### src/rtl/mips_bus_pkg.sv
// Shared types for the MIPS bus arbiter: FSM state encoding and the full-word byte-enable constant.
package mips_bus_pkg;

    typedef enum logic [1:0] {
        IDLE  = 2'd0,
        FETCH = 2'd1,
        DATA  = 2'd2,
        ERROR = 2'd3
    } state_e;

    localparam logic [3:0] BE_WORD = 4'b1111;

endpackage

### src/rtl/mips_wait_timer.sv
// Counts bus wait cycles of the in-flight transfer and flags a stuck slave.
// Latency: timeout is combinational from the count, so it asserts in the cycle that would be the TIMEOUT-th wait.
// Backpressure: none; clr wins over en, and the count saturates rather than wrapping.
module mips_wait_timer #(
    parameter int TIMEOUT = 1024,
    parameter int CNT_W   = 11
) (
    input  logic clk,
    input  logic reset,
    input  logic clr,
    input  logic en,
    output logic timeout
);

    localparam logic [CNT_W-1:0] CNT_MAX = '1;
    localparam logic [CNT_W-1:0] CNT_LAST = CNT_W'(TIMEOUT - 1);

    logic [CNT_W-1:0] cnt_q;
    logic [CNT_W-1:0] cnt_d;

    always_comb begin
        cnt_d = cnt_q;
        if (clr) begin
            cnt_d = '0;
        end else if (en && (cnt_q != CNT_MAX)) begin
            cnt_d = cnt_q + 1'b1;
        end
    end

    // The wait counted at this edge is the TIMEOUT-th one once the count already holds TIMEOUT-1.
    assign timeout = en && (cnt_q >= CNT_LAST);

    always_ff @(posedge clk or negedge reset) begin
        if (!reset) begin
            cnt_q <= '0;
        end else begin
            cnt_q <= cnt_d;
        end
    end

endmodule

### src/rtl/mips_bus_arbiter.sv
// Shares one Avalon-style bus between instruction fetch and data load/store, one transfer at a time.
// Latency: accept -> first bus cycle +1, done pulse 1 cycle after the first waitrequest=0 cycle (min 2).
// Backpressure: honours bus_waitrequest with stable outputs; stalls the core while busy; stuck bus -> sticky ERROR.
module mips_bus_arbiter
    import mips_bus_pkg::*;
#(
    parameter int TIMEOUT = 1024,
    parameter int CNT_W   = 11
) (
    input  logic        clk,
    input  logic        reset,
    input  logic        clk_enable,
    input  logic        fetch_req,
    input  logic [31:0] fetch_addr,
    output logic        fetch_valid,
    output logic [31:0] instr_out,
    input  logic        data_read,
    input  logic        data_write,
    input  logic [31:0] data_addr,
    input  logic [3:0]  data_byteen,
    input  logic [31:0] data_wdata,
    output logic        data_done,
    output logic [31:0] data_rdata,
    output logic        stall,
    output logic        bus_error,
    output logic [31:0] bus_address,
    output logic        bus_read,
    output logic        bus_write,
    output logic [3:0]  bus_byteenable,
    output logic [31:0] bus_writedata,
    input  logic        bus_waitrequest,
    input  logic [31:0] bus_readdata
);

    state_e      state_q, state_d;
    logic [31:0] addr_q, addr_d;
    logic [3:0]  be_q, be_d;
    logic [31:0] wdata_q, wdata_d;
    logic        wr_q, wr_d;
    logic [31:0] instr_q, instr_d;
    logic [31:0] rdata_q, rdata_d;
    logic        fetch_valid_q, fetch_valid_d;
    logic        data_done_q, data_done_d;
    logic        busy;
    logic        timer_clr;
    logic        timer_en;
    logic        timeout;

    assign busy     = (state_q == FETCH) || (state_q == DATA);
    assign timer_en = busy && bus_waitrequest;

    mips_wait_timer #(
        .TIMEOUT (TIMEOUT),
        .CNT_W   (CNT_W)
    ) u_wait_timer (
        .clk     (clk),
        .reset   (reset),
        .clr     (timer_clr),
        .en      (timer_en),
        .timeout (timeout)
    );

    always_comb begin
        state_d       = state_q;
        addr_d        = addr_q;
        be_d          = be_q;
        wdata_d       = wdata_q;
        wr_d          = wr_q;
        instr_d       = instr_q;
        rdata_d       = rdata_q;
        fetch_valid_d = 1'b0;
        data_done_d   = 1'b0;
        timer_clr     = 1'b0;
        case (state_q)
            IDLE: begin
                // Data beats fetch: it belongs to the instruction already in flight in the core.
                if (clk_enable && (data_read || data_write)) begin
                    state_d   = DATA;
                    addr_d    = data_addr;
                    be_d      = data_byteen;
                    wdata_d   = data_wdata;
                    wr_d      = data_write;
                    timer_clr = 1'b1;
                end else if (clk_enable && fetch_req) begin
                    state_d   = FETCH;
                    addr_d    = fetch_addr;
                    be_d      = BE_WORD;
                    wdata_d   = '0;
                    wr_d      = 1'b0;
                    timer_clr = 1'b1;
                end
            end
            FETCH, DATA: begin
                if (!bus_waitrequest) begin
                    state_d = IDLE;
                    if (state_q == FETCH) begin
                        instr_d       = bus_readdata;
                        fetch_valid_d = 1'b1;
                    end else begin
                        if (!wr_q) begin
                            rdata_d = bus_readdata;
                        end
                        data_done_d = 1'b1;
                    end
                end else if (timeout) begin
                    state_d = ERROR;
                end
            end
            default: begin
                state_d = ERROR;
            end
        endcase
    end

    always_ff @(posedge clk or negedge reset) begin
        if (!reset) begin
            state_q       <= IDLE;
            addr_q        <= '0;
            be_q          <= '0;
            wdata_q       <= '0;
            wr_q          <= 1'b0;
            instr_q       <= '0;
            rdata_q       <= '0;
            fetch_valid_q <= 1'b0;
            data_done_q   <= 1'b0;
        end else begin
            state_q       <= state_d;
            addr_q        <= addr_d;
            be_q          <= be_d;
            wdata_q       <= wdata_d;
            wr_q          <= wr_d;
            instr_q       <= instr_d;
            rdata_q       <= rdata_d;
            fetch_valid_q <= fetch_valid_d;
            data_done_q   <= data_done_d;
        end
    end

    // Strobes decode the state register directly so reset removes them without waiting for an edge.
    assign bus_read       = (state_q == FETCH) || ((state_q == DATA) && !wr_q);
    assign bus_write      = (state_q == DATA) && wr_q;
    assign bus_address    = busy ? addr_q : '0;
    assign bus_byteenable = busy ? be_q : '0;
    assign bus_writedata  = bus_write ? wdata_q : '0;

    assign fetch_valid = fetch_valid_q;
    assign data_done   = data_done_q;
    assign instr_out   = instr_q;
    assign data_rdata  = rdata_q;
    assign bus_error   = (state_q == ERROR);
    assign stall       = reset && ((state_q != IDLE) ||
                                   (clk_enable && (fetch_req || data_read || data_write)));

endmodule

### config.mk
export PLATFORM = ihp-sg13g2
export DESIGN_NAME = mips_bus_arbiter
export DESIGN_NICKNAME = d
export VERILOG_FILES = /design/src/rtl/mips_bus_pkg.sv /design/src/rtl/mips_wait_timer.sv /design/src/rtl/mips_bus_arbiter.sv
export SDC_FILE = /design/constraint.sdc
export NUM_CORES = 1
export LEC_CHECK = 0
export BUFFER_PORTS_ARGS = -buffer_cell sg13g2_buf_2
export CAP_MARGIN = 25
export CELL_PAD_IN_SITES_DETAIL_PLACEMENT = 1
export CELL_PAD_IN_SITES_GLOBAL_PLACEMENT = 1
export CORE_MARGIN = 30
export CORE_UTILIZATION = 43
export DETAILED_ROUTE_END_ITERATION = 16
export PLACE_DENSITY = 0.87
export SYNTH_ARGS = -nofsm -noshare
export SYNTH_HDL_FRONTEND = slang
export SYNTH_SLANG_ARGS = --single-unit
export TNS_END_PERCENT = 50
### constraint.sdc
create_clock -name clk -period 1.9 [get_ports clk]
set_clock_uncertainty 0.15 [all_clocks]
set_input_delay 0.38 -clock clk [delete_from_list [all_inputs] [get_ports clk]]
set_output_delay 0.38 -clock clk [all_outputs]
set_load 0.02 [all_outputs]
## Word level (Yosys, flattened, before mapping)

Index checks and enable logic that the tools add are counted.

| cells by class | value |
|---|---|
| eq/ne operators | 6 |
| $add $sub $neg | 1 |
| reductions and logical operators | 25 |
| $lt $le $gt $ge | 1 |
| bitwise operators | 3 |
| mux-type cells | 27 |

Operators with widths:

| kind | number |
|---|---|
| two-way mux 32 bit | 6 |
| two-way mux 11 bit | 2 |
| two-way mux 4 bit | 3 |
| adder 11 x 1 -> 11 bit, second input constant | 1 |
| greater-or-equal comparator 11 x 10 -> 1 bit, second input constant | 1 |
| two-way mux 1 bit | 11 |
| inequality test 11 bit, second input constant | 1 |
| logical AND 1 bit | 9 |
| two-way mux 2 bit | 4 |
| logical OR 1 bit | 6 |
| inequality test 3 bit, second input constant | 2 |
| nonzero test 2 bit | 3 |
| equality test 2 bit, second input constant | 2 |
| case mux 2 bit (2 select lines) | 1 |
| AND reduction 2 bit | 2 |
| AND reduction 4 bit | 1 |
| inverter 1 bit | 3 |
| AND reduction 3 bit | 1 |
| equality test 2 x 1 -> 1 bit, second input constant | 1 |
| zero test 2 bit | 1 |
| OR reduction 2 bit | 1 |
| zero test 1 bit | 1 |

| word-level totals | value |
|---|---|
| input bits | 139 |
| bits in registers | 148 |
| word-level logic and storage cells | 73 |

## Logic depth before layout (Yosys ltp)

Gate-level depths: netlist of the first run.

| depth | value |
|---|---|
| word-level depth | 7 |
| mapped depth | 7 |

## By module

From an unflattened synthesis of the first run, not the netlist that was laid out.

| unflattened totals | value |
|---|---|
| cells, all modules | 689 |
| area total of the unflattened synthesis | 12,815.5 µm² |

By module, submodules not included:

| module | cells each | instances | area each (µm²) | sequential area each (µm²) |
|---|---|---|---|---|
| mips_bus_arbiter | 625 | 1 | 11,770.4 | 6,711.5 |
| mips_wait_timer | 64 | 1 | 1,045.1 | 538.9 |

## Worst setup path after synthesis of the first run

OpenSTA, ideal clock, no wires.

| path | value |
|---|---|
| kind | flip-flop to output port |
| from | reg state_q[0] |
| to | out bus_writedata[22] |
| slack | 511 ps |
| required time | 1,370 ps |
| stages on the path, launching flop included | 6 |
| arrival time | 859 ps |
| cell sequence | dfrbpq_1 > buf_8 > nand2b_1 > nor2_1 > buf_2 > and2_1 |

| between the ends | value |
|---|---|
| cells in the longest elaborated chain, start to end | 3 |

RTL lines:

| element | line | RTL |
|---|---|---|
| from (decl) | mips_bus_arbiter.sv:35 | `state_e state_q, state_d;` |
| from (signal assigned) | mips_bus_arbiter.sv:127 | `state_q <= state_d;` |
| equality test 2 bit | mips_bus_arbiter.sv:141 | `assign bus_write = (state_q == DATA) && wr_q;` |
| logical AND 1 bit | mips_bus_arbiter.sv:141 |  |
| net bus_write | mips_bus_arbiter.sv:28 | `output logic bus_write,` |
| two-way mux 32 bit | mips_bus_arbiter.sv:144 | `assign bus_writedata = bus_write ? wdata_q : '0;` |
| to (decl) | mips_bus_arbiter.sv:30 | `output logic [31:0] bus_writedata,` |

The timed path passes the listed nets, and every way through them passes these cells.

## Worst setup path in the final report of the first run

| path | value |
|---|---|
| from | reg state_q[0] |
| to | out bus_address[3] |

| between the ends | value |
|---|---|
| cells in the longest elaborated chain, start to end | 3 |
| elaborated cells between the ends (all ways) | 4 |
| those cells by class | eq/ne: 2; mux: 1; reduce/logical: 1 |

RTL lines:

| element | line | RTL |
|---|---|---|
| equality test 2 x 1 -> 1 bit / equality test 2 bit (equally long branches) | mips_bus_arbiter.sv:49 | `assign busy = (state_q == FETCH) \|\| (state_q == DATA);` |
| logical OR 1 bit * | mips_bus_arbiter.sv:49 |  |
| two-way mux 32 bit * | mips_bus_arbiter.sv:142 | `assign bus_address = busy ? addr_q : '0;` |
| to (decl) | mips_bus_arbiter.sv:26 | `output logic [31:0] bus_address,` |

Mark *: on every way between the ends. The rest lies on a longest branch, timed or not.

==> reports/qor.txt, run 1 <==
Crit path DAT: 1.28 ns
Critical Path RT: 1.37 ns
Design Power: 13700 uW
Clk root buf: buf_8
Final Setup Violations: 0
Actual slew at the worst max-slew pin: 0.512 ns
Row count: 44
CP max FO: 8
Share of layout cells above drive strength 1: 37.6%
CP startpoint kind: register
Area leader, netlist: dfrbpq_1
Die Y: 229 um
Avg WL per Cell: 36.9 um
Count of maximum capacitance violations: 0
Relative slew slack: 79.6%
Core area: 28000 sq um
R2r endpoint: u_wait_timer.cnt_q[8]
Maximum VDD drop: 10.3 mV
Worst R2R Start: u_wait_timer.cnt_q[0]
Antenna diodes: 0
Io pins: 277
Final Net Count: 1091
Kind of end point of the critical path: primary output
Critical path's slowest cell: dfrbpq_2
Taps Inserted: 0
Largest net degree at the start of global routing: 17
Starting Density: 43.7%
CP max stage delay: 0.22 ns
Final HPWL DP: 27500 um
Initial DRC count: 220
Vias: 5525
Placed cell area: 15000 sq um
Tmin final: 1.81 ns
Worst setup path end: bus_address[3]
Critical-path cell list: xor2_1 > buf_4 > buf_1 > buf_4 > and2_1 > buf_2
Clk sinks: 148
First-pass GRT wire length: 49900 um
Pwr Density: 822 nW/um^2
Reg clk slew, reported paths: 0.03 ns
WL final: 35500 um
Hold Vio Cnt, Final: 0
Post-Synthesis Cell Area: 12200 sq um
Setup slack at placement: 0.237 ns
Number of synthesis warnings: 1
Worst skew pair latency: 0.37 ns
Antenna violations before repair: 0
Worst Slack Setup Final: 0.0853 ns
R2r setup slk: 0.21 ns
Final Max Slew Viols: 0
GPL Wtd Cong: 0.588
Clock buffer depth: 3
TritonCTS clock tree: built
Area occupied by registers: 7250 sq um
DRT Pass-1 Iters: 4
Clock buffer count from CTS: 49
Horiz. Die Dim: 229 um
Hold_buf cts: 0
Total global-route track usage: 8.83%
Area Overhead vs Synth: 35.9%
Critical Path Source: state_q[0]
Cells after Synth: 578
Fmax: 551 MHz
Final instance area: 16600 sq um
# DRC: 0
Syn_nets: 717
Synthesis-stage register bit count: 148
Grt ovf: 0
Die area: 52300 sq um
Yosys top cell area share: 59.2%
Buffers on Ports: 276
Hold Crit Class: input pin to register
Run status: finished with violations
Count of cell types in the netlist: 30
Mean area per synthesized cell: 21.2 sq um
Prevailing post-synth register cell: dfrbpq_1
Worst R2R Path Depth: 5
H-tree lvl count: 5
Most frequent CP cell: buf_4
Fin util: 59.4%
Crit Path Category: register to primary output
Multi-input gate area: 4330 sq um
Vias in the first global route: 5931
Fill cells: 1753
Top post-synthesis cells by area: dfrbpq_1 59%, mux2_1 19%, and2_1 5.3%, o21ai_1 3.0%, nand2_1 2.2%
Failing checks: fanout limit
ANT nets after route: 0
Vias per std cell: 5.74
Tcrit/Tclk final: 95.5%
Max-fanout violation count: 1
Sequential area share after synthesis: 59.2%
Leakage: 0.753 uW
[worst min-delay path by stage]
stage                              start           to  cells after the start
final                     data_wdata[17]  wdata_q[17]                      3
after global routing      data_wdata[12]  wdata_q[12]                      3
after CTS                 data_wdata[14]  wdata_q[14]                      3
after detailed placement     wdata_q[30]  wdata_q[30]                      2
after global placement       wdata_q[30]  wdata_q[30]                      2
after floorplan               wdata_q[0]   wdata_q[0]                      2
[layout make-up]
type / count / share of cell area, %
timing repair buffer: 361 / 19.4
clock buffer: 49 / 9.04
inverter: 47 / 1.54
sequential: 148 / 43.6
clock inverter: 12 / 0.393
multi-input combinational: 345 / 26.0
[registers in the layout, indices dropped and copies added, names as in the netlist]
signal	cells
data_done	1
u_wait_timer.cnt_q	11
wdata_q	32
be_q	4
wr_q	1
state_q	2
addr_q	32
fetch_valid	1
instr_out	32
data_rdata	32
[timing repair]
action                     in CTS  in global routing
pin swaps                       1                  2
resized for setup               4                  4
setup endpoints to repair      49                 31
setup buffers                   2                  7
gates cloned                    0                  0
[where the power goes]
group          internal (uW)  switching, uW
Combinational           1590           1890
Sequential              6050            503
Clock                   2510           1120
[Yosys cell counts (2+ instances only)]
cell / count
a21oi_1: 11
a221oi_1: 5
and2_1: 71
and4_1: 2
buf_1: 13
buf_2: 16
buf_4: 4
buf_8: 5
dfrbpq_1: 148
inv_1: 47
mux2_1: 130
nand2_1: 37
nand2b_1: 4
nand3_1: 6
nand3b_1: 2
nand4_1: 4
nor2_1: 16
nor3_1: 6
o21ai_1: 40
[stage by stage]
step                      instances  hold slack (ns)  TNS [ns]
after floorplan                 578            0.112         0
after global placement          891            0.121         0
after detailed placement        892            0.130         0
after CTS                       955           0.0172         0
after global routing            962           0.0124   -0.0225
final                           962           0.0365         0
[cells in the final DEF (no fill, tap or decap), drive strengths merged]
master / n
nor2b: 1
buf: 410
xnor2: 1
nand3: 6
nor2: 16
or3: 2
nand2b: 4
mux2: 130
nand4: 4
nand2: 38
and2: 71
or4: 2
a21oi: 11
o21ai: 40
inv: 59
dfrbpq: 148
xor2: 1
nor3: 7
and4: 2
nor4: 2
a221oi: 5
nand3b: 2
[worst max-delay path: cells and delay by family, from the launching register on]
kind	cells	cell delay (ns)
DFF	1	0.22
xor gates and xnor gates	1	0.15
and+or+nand+nor	1	0.09
buffers and inverters	4	0.46
[logic make-up after synthesis]
kind of cell / after synthesis / share of synthesized area (%)
AOI/OAI and AO/OA: 56 / 4.37
muxes: 130 / 19.3
buffers and inverters: 85 / 5.48
DFF: 148 / 59.2
xor gates and xnor gates: 2 / 0.237
and+or+nand+nor: 157 / 11.4
[routing by layer]
metal	routed length [um]	up-vias	GRT usage, %
Metal5	5	-	0
Metal4	327	4	0
Metal3	14900	76	12.9
Metal2	20300	2639	23.5
Metal1	-	2806	-
(Power assumes the default switching activity.)
==> inputs of run 2 (changes only) <==
==> constraint.sdc (replaced) <==
create_clock -name clk -period 2.3 [get_ports clk]
set_clock_uncertainty 0.15 [all_clocks]
set_input_delay 0.46 -clock clk [delete_from_list [all_inputs] [get_ports clk]]
set_output_delay 0.46 -clock clk [all_outputs]
set_load 0.02 [all_outputs]
==> run 2 against run 1 <==
Compared with the run above:
- the flow still finishes with violations (fanout limit)
- count of clock-buffer cells in the layout is the same
- flip-flop and latch count unchanged
- via count down 2.9%
- core utilization decreased by 0.49 points
- sequential power decreased by 18%
- die area is the same
- highest routed layer unchanged
==> reports/qor.txt, run 2 (same netlist as run 1, synthesis figures left out) <==
TritonCTS clock tree: built (unchanged)
Design Power: 11200 uW (was 13700 uW)
Most frequent cells in the layout: 284 x buf_2, 148 x dfrbpq_1, 130 x mux2_1, 71 x and2_1, 65 x buf_1 (was 299 x buf_2, 146 x dfrbpq_1, 130 x mux2_1, 71 x and2_1, 59 x inv_1)
CP max stage delay: 0.22 ns (about the same)
Share of layout cells above drive strength 1: 35.9% (was 37.6%)
Crit path DAT: 1.53 ns (was 1.28 ns)
Initial DRC count: 206 (was 220)
Fin util: 58.9% (was 59.4%)
Relative slew slack: 81.8% (was 79.6%)
Horiz. Die Dim: 229 um (unchanged)
WL final: 34000 um (was 35500 um)
Pwr Density: 677 nW/um^2 (was 822 nW/um^2)
Vias per std cell: 5.63 (was 5.74)
Failing checks: fanout limit (unchanged)
Buffers on Ports: 276 (unchanged)
Starting Density: 43.7% (unchanged)
Io pins: 277 (unchanged)
Grt ovf: 0 (unchanged)
Count of maximum capacitance violations: 0 (unchanged)
First-pass GRT wire length: 48400 um (was 49900 um)
Tmin final: 2.14 ns
Die area: 52300 sq um (unchanged)
Clock buffer count from CTS: 49 (unchanged)
# DRC: 0 (unchanged)
CP max FO: 8 (unchanged)
Run status: finished with violations (unchanged)
DP Cell Count: 890 (was 892)
Final instance area: 16500 sq um (was 16600 sq um)
Final HPWL DP: 27500 um (about the same)
Vias: 5366 (was 5525)
Kind of end point of the critical path: primary output (unchanged)
Reg clk slew, reported paths: 0.03 ns (about the same)
Sum of negative setup slack: 0 ns (unchanged)
CP startpoint kind: register (unchanged)
Tcrit/Tclk final: 93.0%
Hold Vio Cnt, Final: 0 (unchanged)
Final Setup Violations: 0 (unchanged)
Hold Crit Class: input pin to register (unchanged)
GPL Wtd Cong: 0.585 (was 0.588)
Worst R2R Start: state_q[1] (was u_wait_timer.cnt_q[0])
Final Max Slew Viols: 0 (unchanged)
Crit Path Category: register to primary output (unchanged)
Final cell count without fillers: 953 (was 962)
Worst R2R Path Depth: 6 (was 5)
Critical-path cell list: buf_1 > xor2_1 > buf_2 > buf_1 > and2_1 > buf_2 (was xor2_1 > buf_4 > buf_1 > buf_4 > and2_1 > buf_2)
Final Net Count: 1082 (was 1091)
Hold Path Sink: wdata_q[20] (was wdata_q[17])
Worst skew pair latency: 0.37 ns (about the same)
Clock buffer depth: 3 (unchanged)
Total global-route track usage: 8.55% (was 8.83%)
H-tree lvl count: 5 (unchanged)
Buf/Inv on CP: 4 (unchanged)
Hold-critical path depth: 3 (unchanged)
Fmax: 468 MHz
Core area: 28000 sq um (unchanged)
Commonest non-fill, non-tap cell in the layout: buf_2 (unchanged)
Critical path's slowest cell: dfrbpq_1 (was dfrbpq_2)
Hold path start: data_wdata[20] (was data_wdata[17])
Crit path max-delay family: buffers and inverters (unchanged)
Antenna diodes: 0 (unchanged)
Max-fanout violation count: 1 (unchanged)
Placed cell area: 14900 sq um (was 15000 sq um)
ANT nets after route: 0 (unchanged)
R2r endpoint: u_wait_timer.cnt_q[7] (was u_wait_timer.cnt_q[8])
Actual slew at the worst max-slew pin: 0.458 ns (was 0.512 ns)
Avg WL per Cell: 35.6 um (was 36.9 um)
Taps Inserted: 0 (unchanged)
Clk sinks: 148 (unchanged)
Antenna violations before repair: 0 (unchanged)
Critical Path RT: 1.69 ns (was 1.37 ns)
Clk root buf: buf_8 (unchanged)
Row count: 44 (unchanged)
Leakage: 0.760 uW (was 0.753 uW)
DRT Pass-1 Iters: 4 (unchanged)
Vias in the first global route: 5847 (was 5931)
Largest net degree at the start of global routing: 17 (unchanged)
RSZ-0062 raised after global routing: no
Area Overhead vs Synth: 34.8% (was 35.9%)
Die Y: 229 um (unchanged)
R2r setup slk: 0.52 ns (was 0.21 ns)
Maximum VDD drop: 6.27 mV (was 10.3 mV)
[run 2: cell count changes in the layout (fill, tap and decap cells not counted)]
| cell | change |
|---|---|
| dfrbpq_1 | +2 |
| buf_4 | -1 |
| buf_8 | -2 |
| dfrbpq_2 | -2 |
| buf_2 | -15 |
| buf_1 | +9 |
[run 2: routing by layer]
metal	wire length, um	global-route usage (%)	vias up
Metal1	-	-	2809
Metal2	18800	22.1	2475
Metal3	14400	12.8	80
Metal4	741	0.379	2
Metal5	17	0	-
[run 2: repair_timing]
action / CTS / global route
hold buffers: 0 / 0
pin swaps: 0 / 1
resized for setup: 1 / 1
endpoints found under the setup margin: 17 / 39
gates cloned: 0 / 0
setup buffers: 0 / 2
[run 2: where the power goes]
part / total (uW) / internal [uW] / switching (uW)
combinational: 2800 / 1290 / 1510
sequential: 5410 / 5000 / 406
clock: 2970 / 2080 / 895
total: 11200 / 8360 / 2810
[run 2: area by class of cell]
type / instances / area, sq um
multi-input cells: 345 / 4330
repair buffers: 352 / 3100
fillers: 1760 / 11500
clock inverters: 12 / 65.3
clock buffers: 49 / 1500
flip-flops and latches: 148 / 7250
inverters: 47 / 256
[run 2: worst max path at each step]
stage	start	endpoint	slack [ns]	cells past startpoint
after global routing	state_q[1]	bus_address[24]	0.0001	6
after CTS	state_q[1]	bus_address[23]	0.07	6
after detailed placement	state_q[1]	bus_writedata[21]	0.38	6
after global placement	state_q[1]	bus_writedata[5]	0.45	6
after floorplan	fetch_req	stall	0.80	4
final	state_q[1]	bus_address[26]	0.16	6
[run 2: worst register-to-register path, stage by stage, from the launching register on]
cell,delay (ns)
dfrbpq_1,0.22
buf_1,0.14
xnor2_1,0.22
nor4_1,0.42
buf_1,0.24
nand4_1,0.19
nand2b_1,0.07
[run 2: through the flow]
| stage | setup WS (ns) | hold slack (ns) |
|---|---|---|
| 2_1_floorplan | 0.799 | 0.112 |
| 3_3_place_gp | 0.454 | 0.126 |
| 3_5_place_dp | 0.384 | 0.130 |
| 4_1_cts | 0.0692 | 0.0977 |
| 5_1_grt | 0.000132 | 0.0962 |
| 6_report | 0.162 | 0.116 |
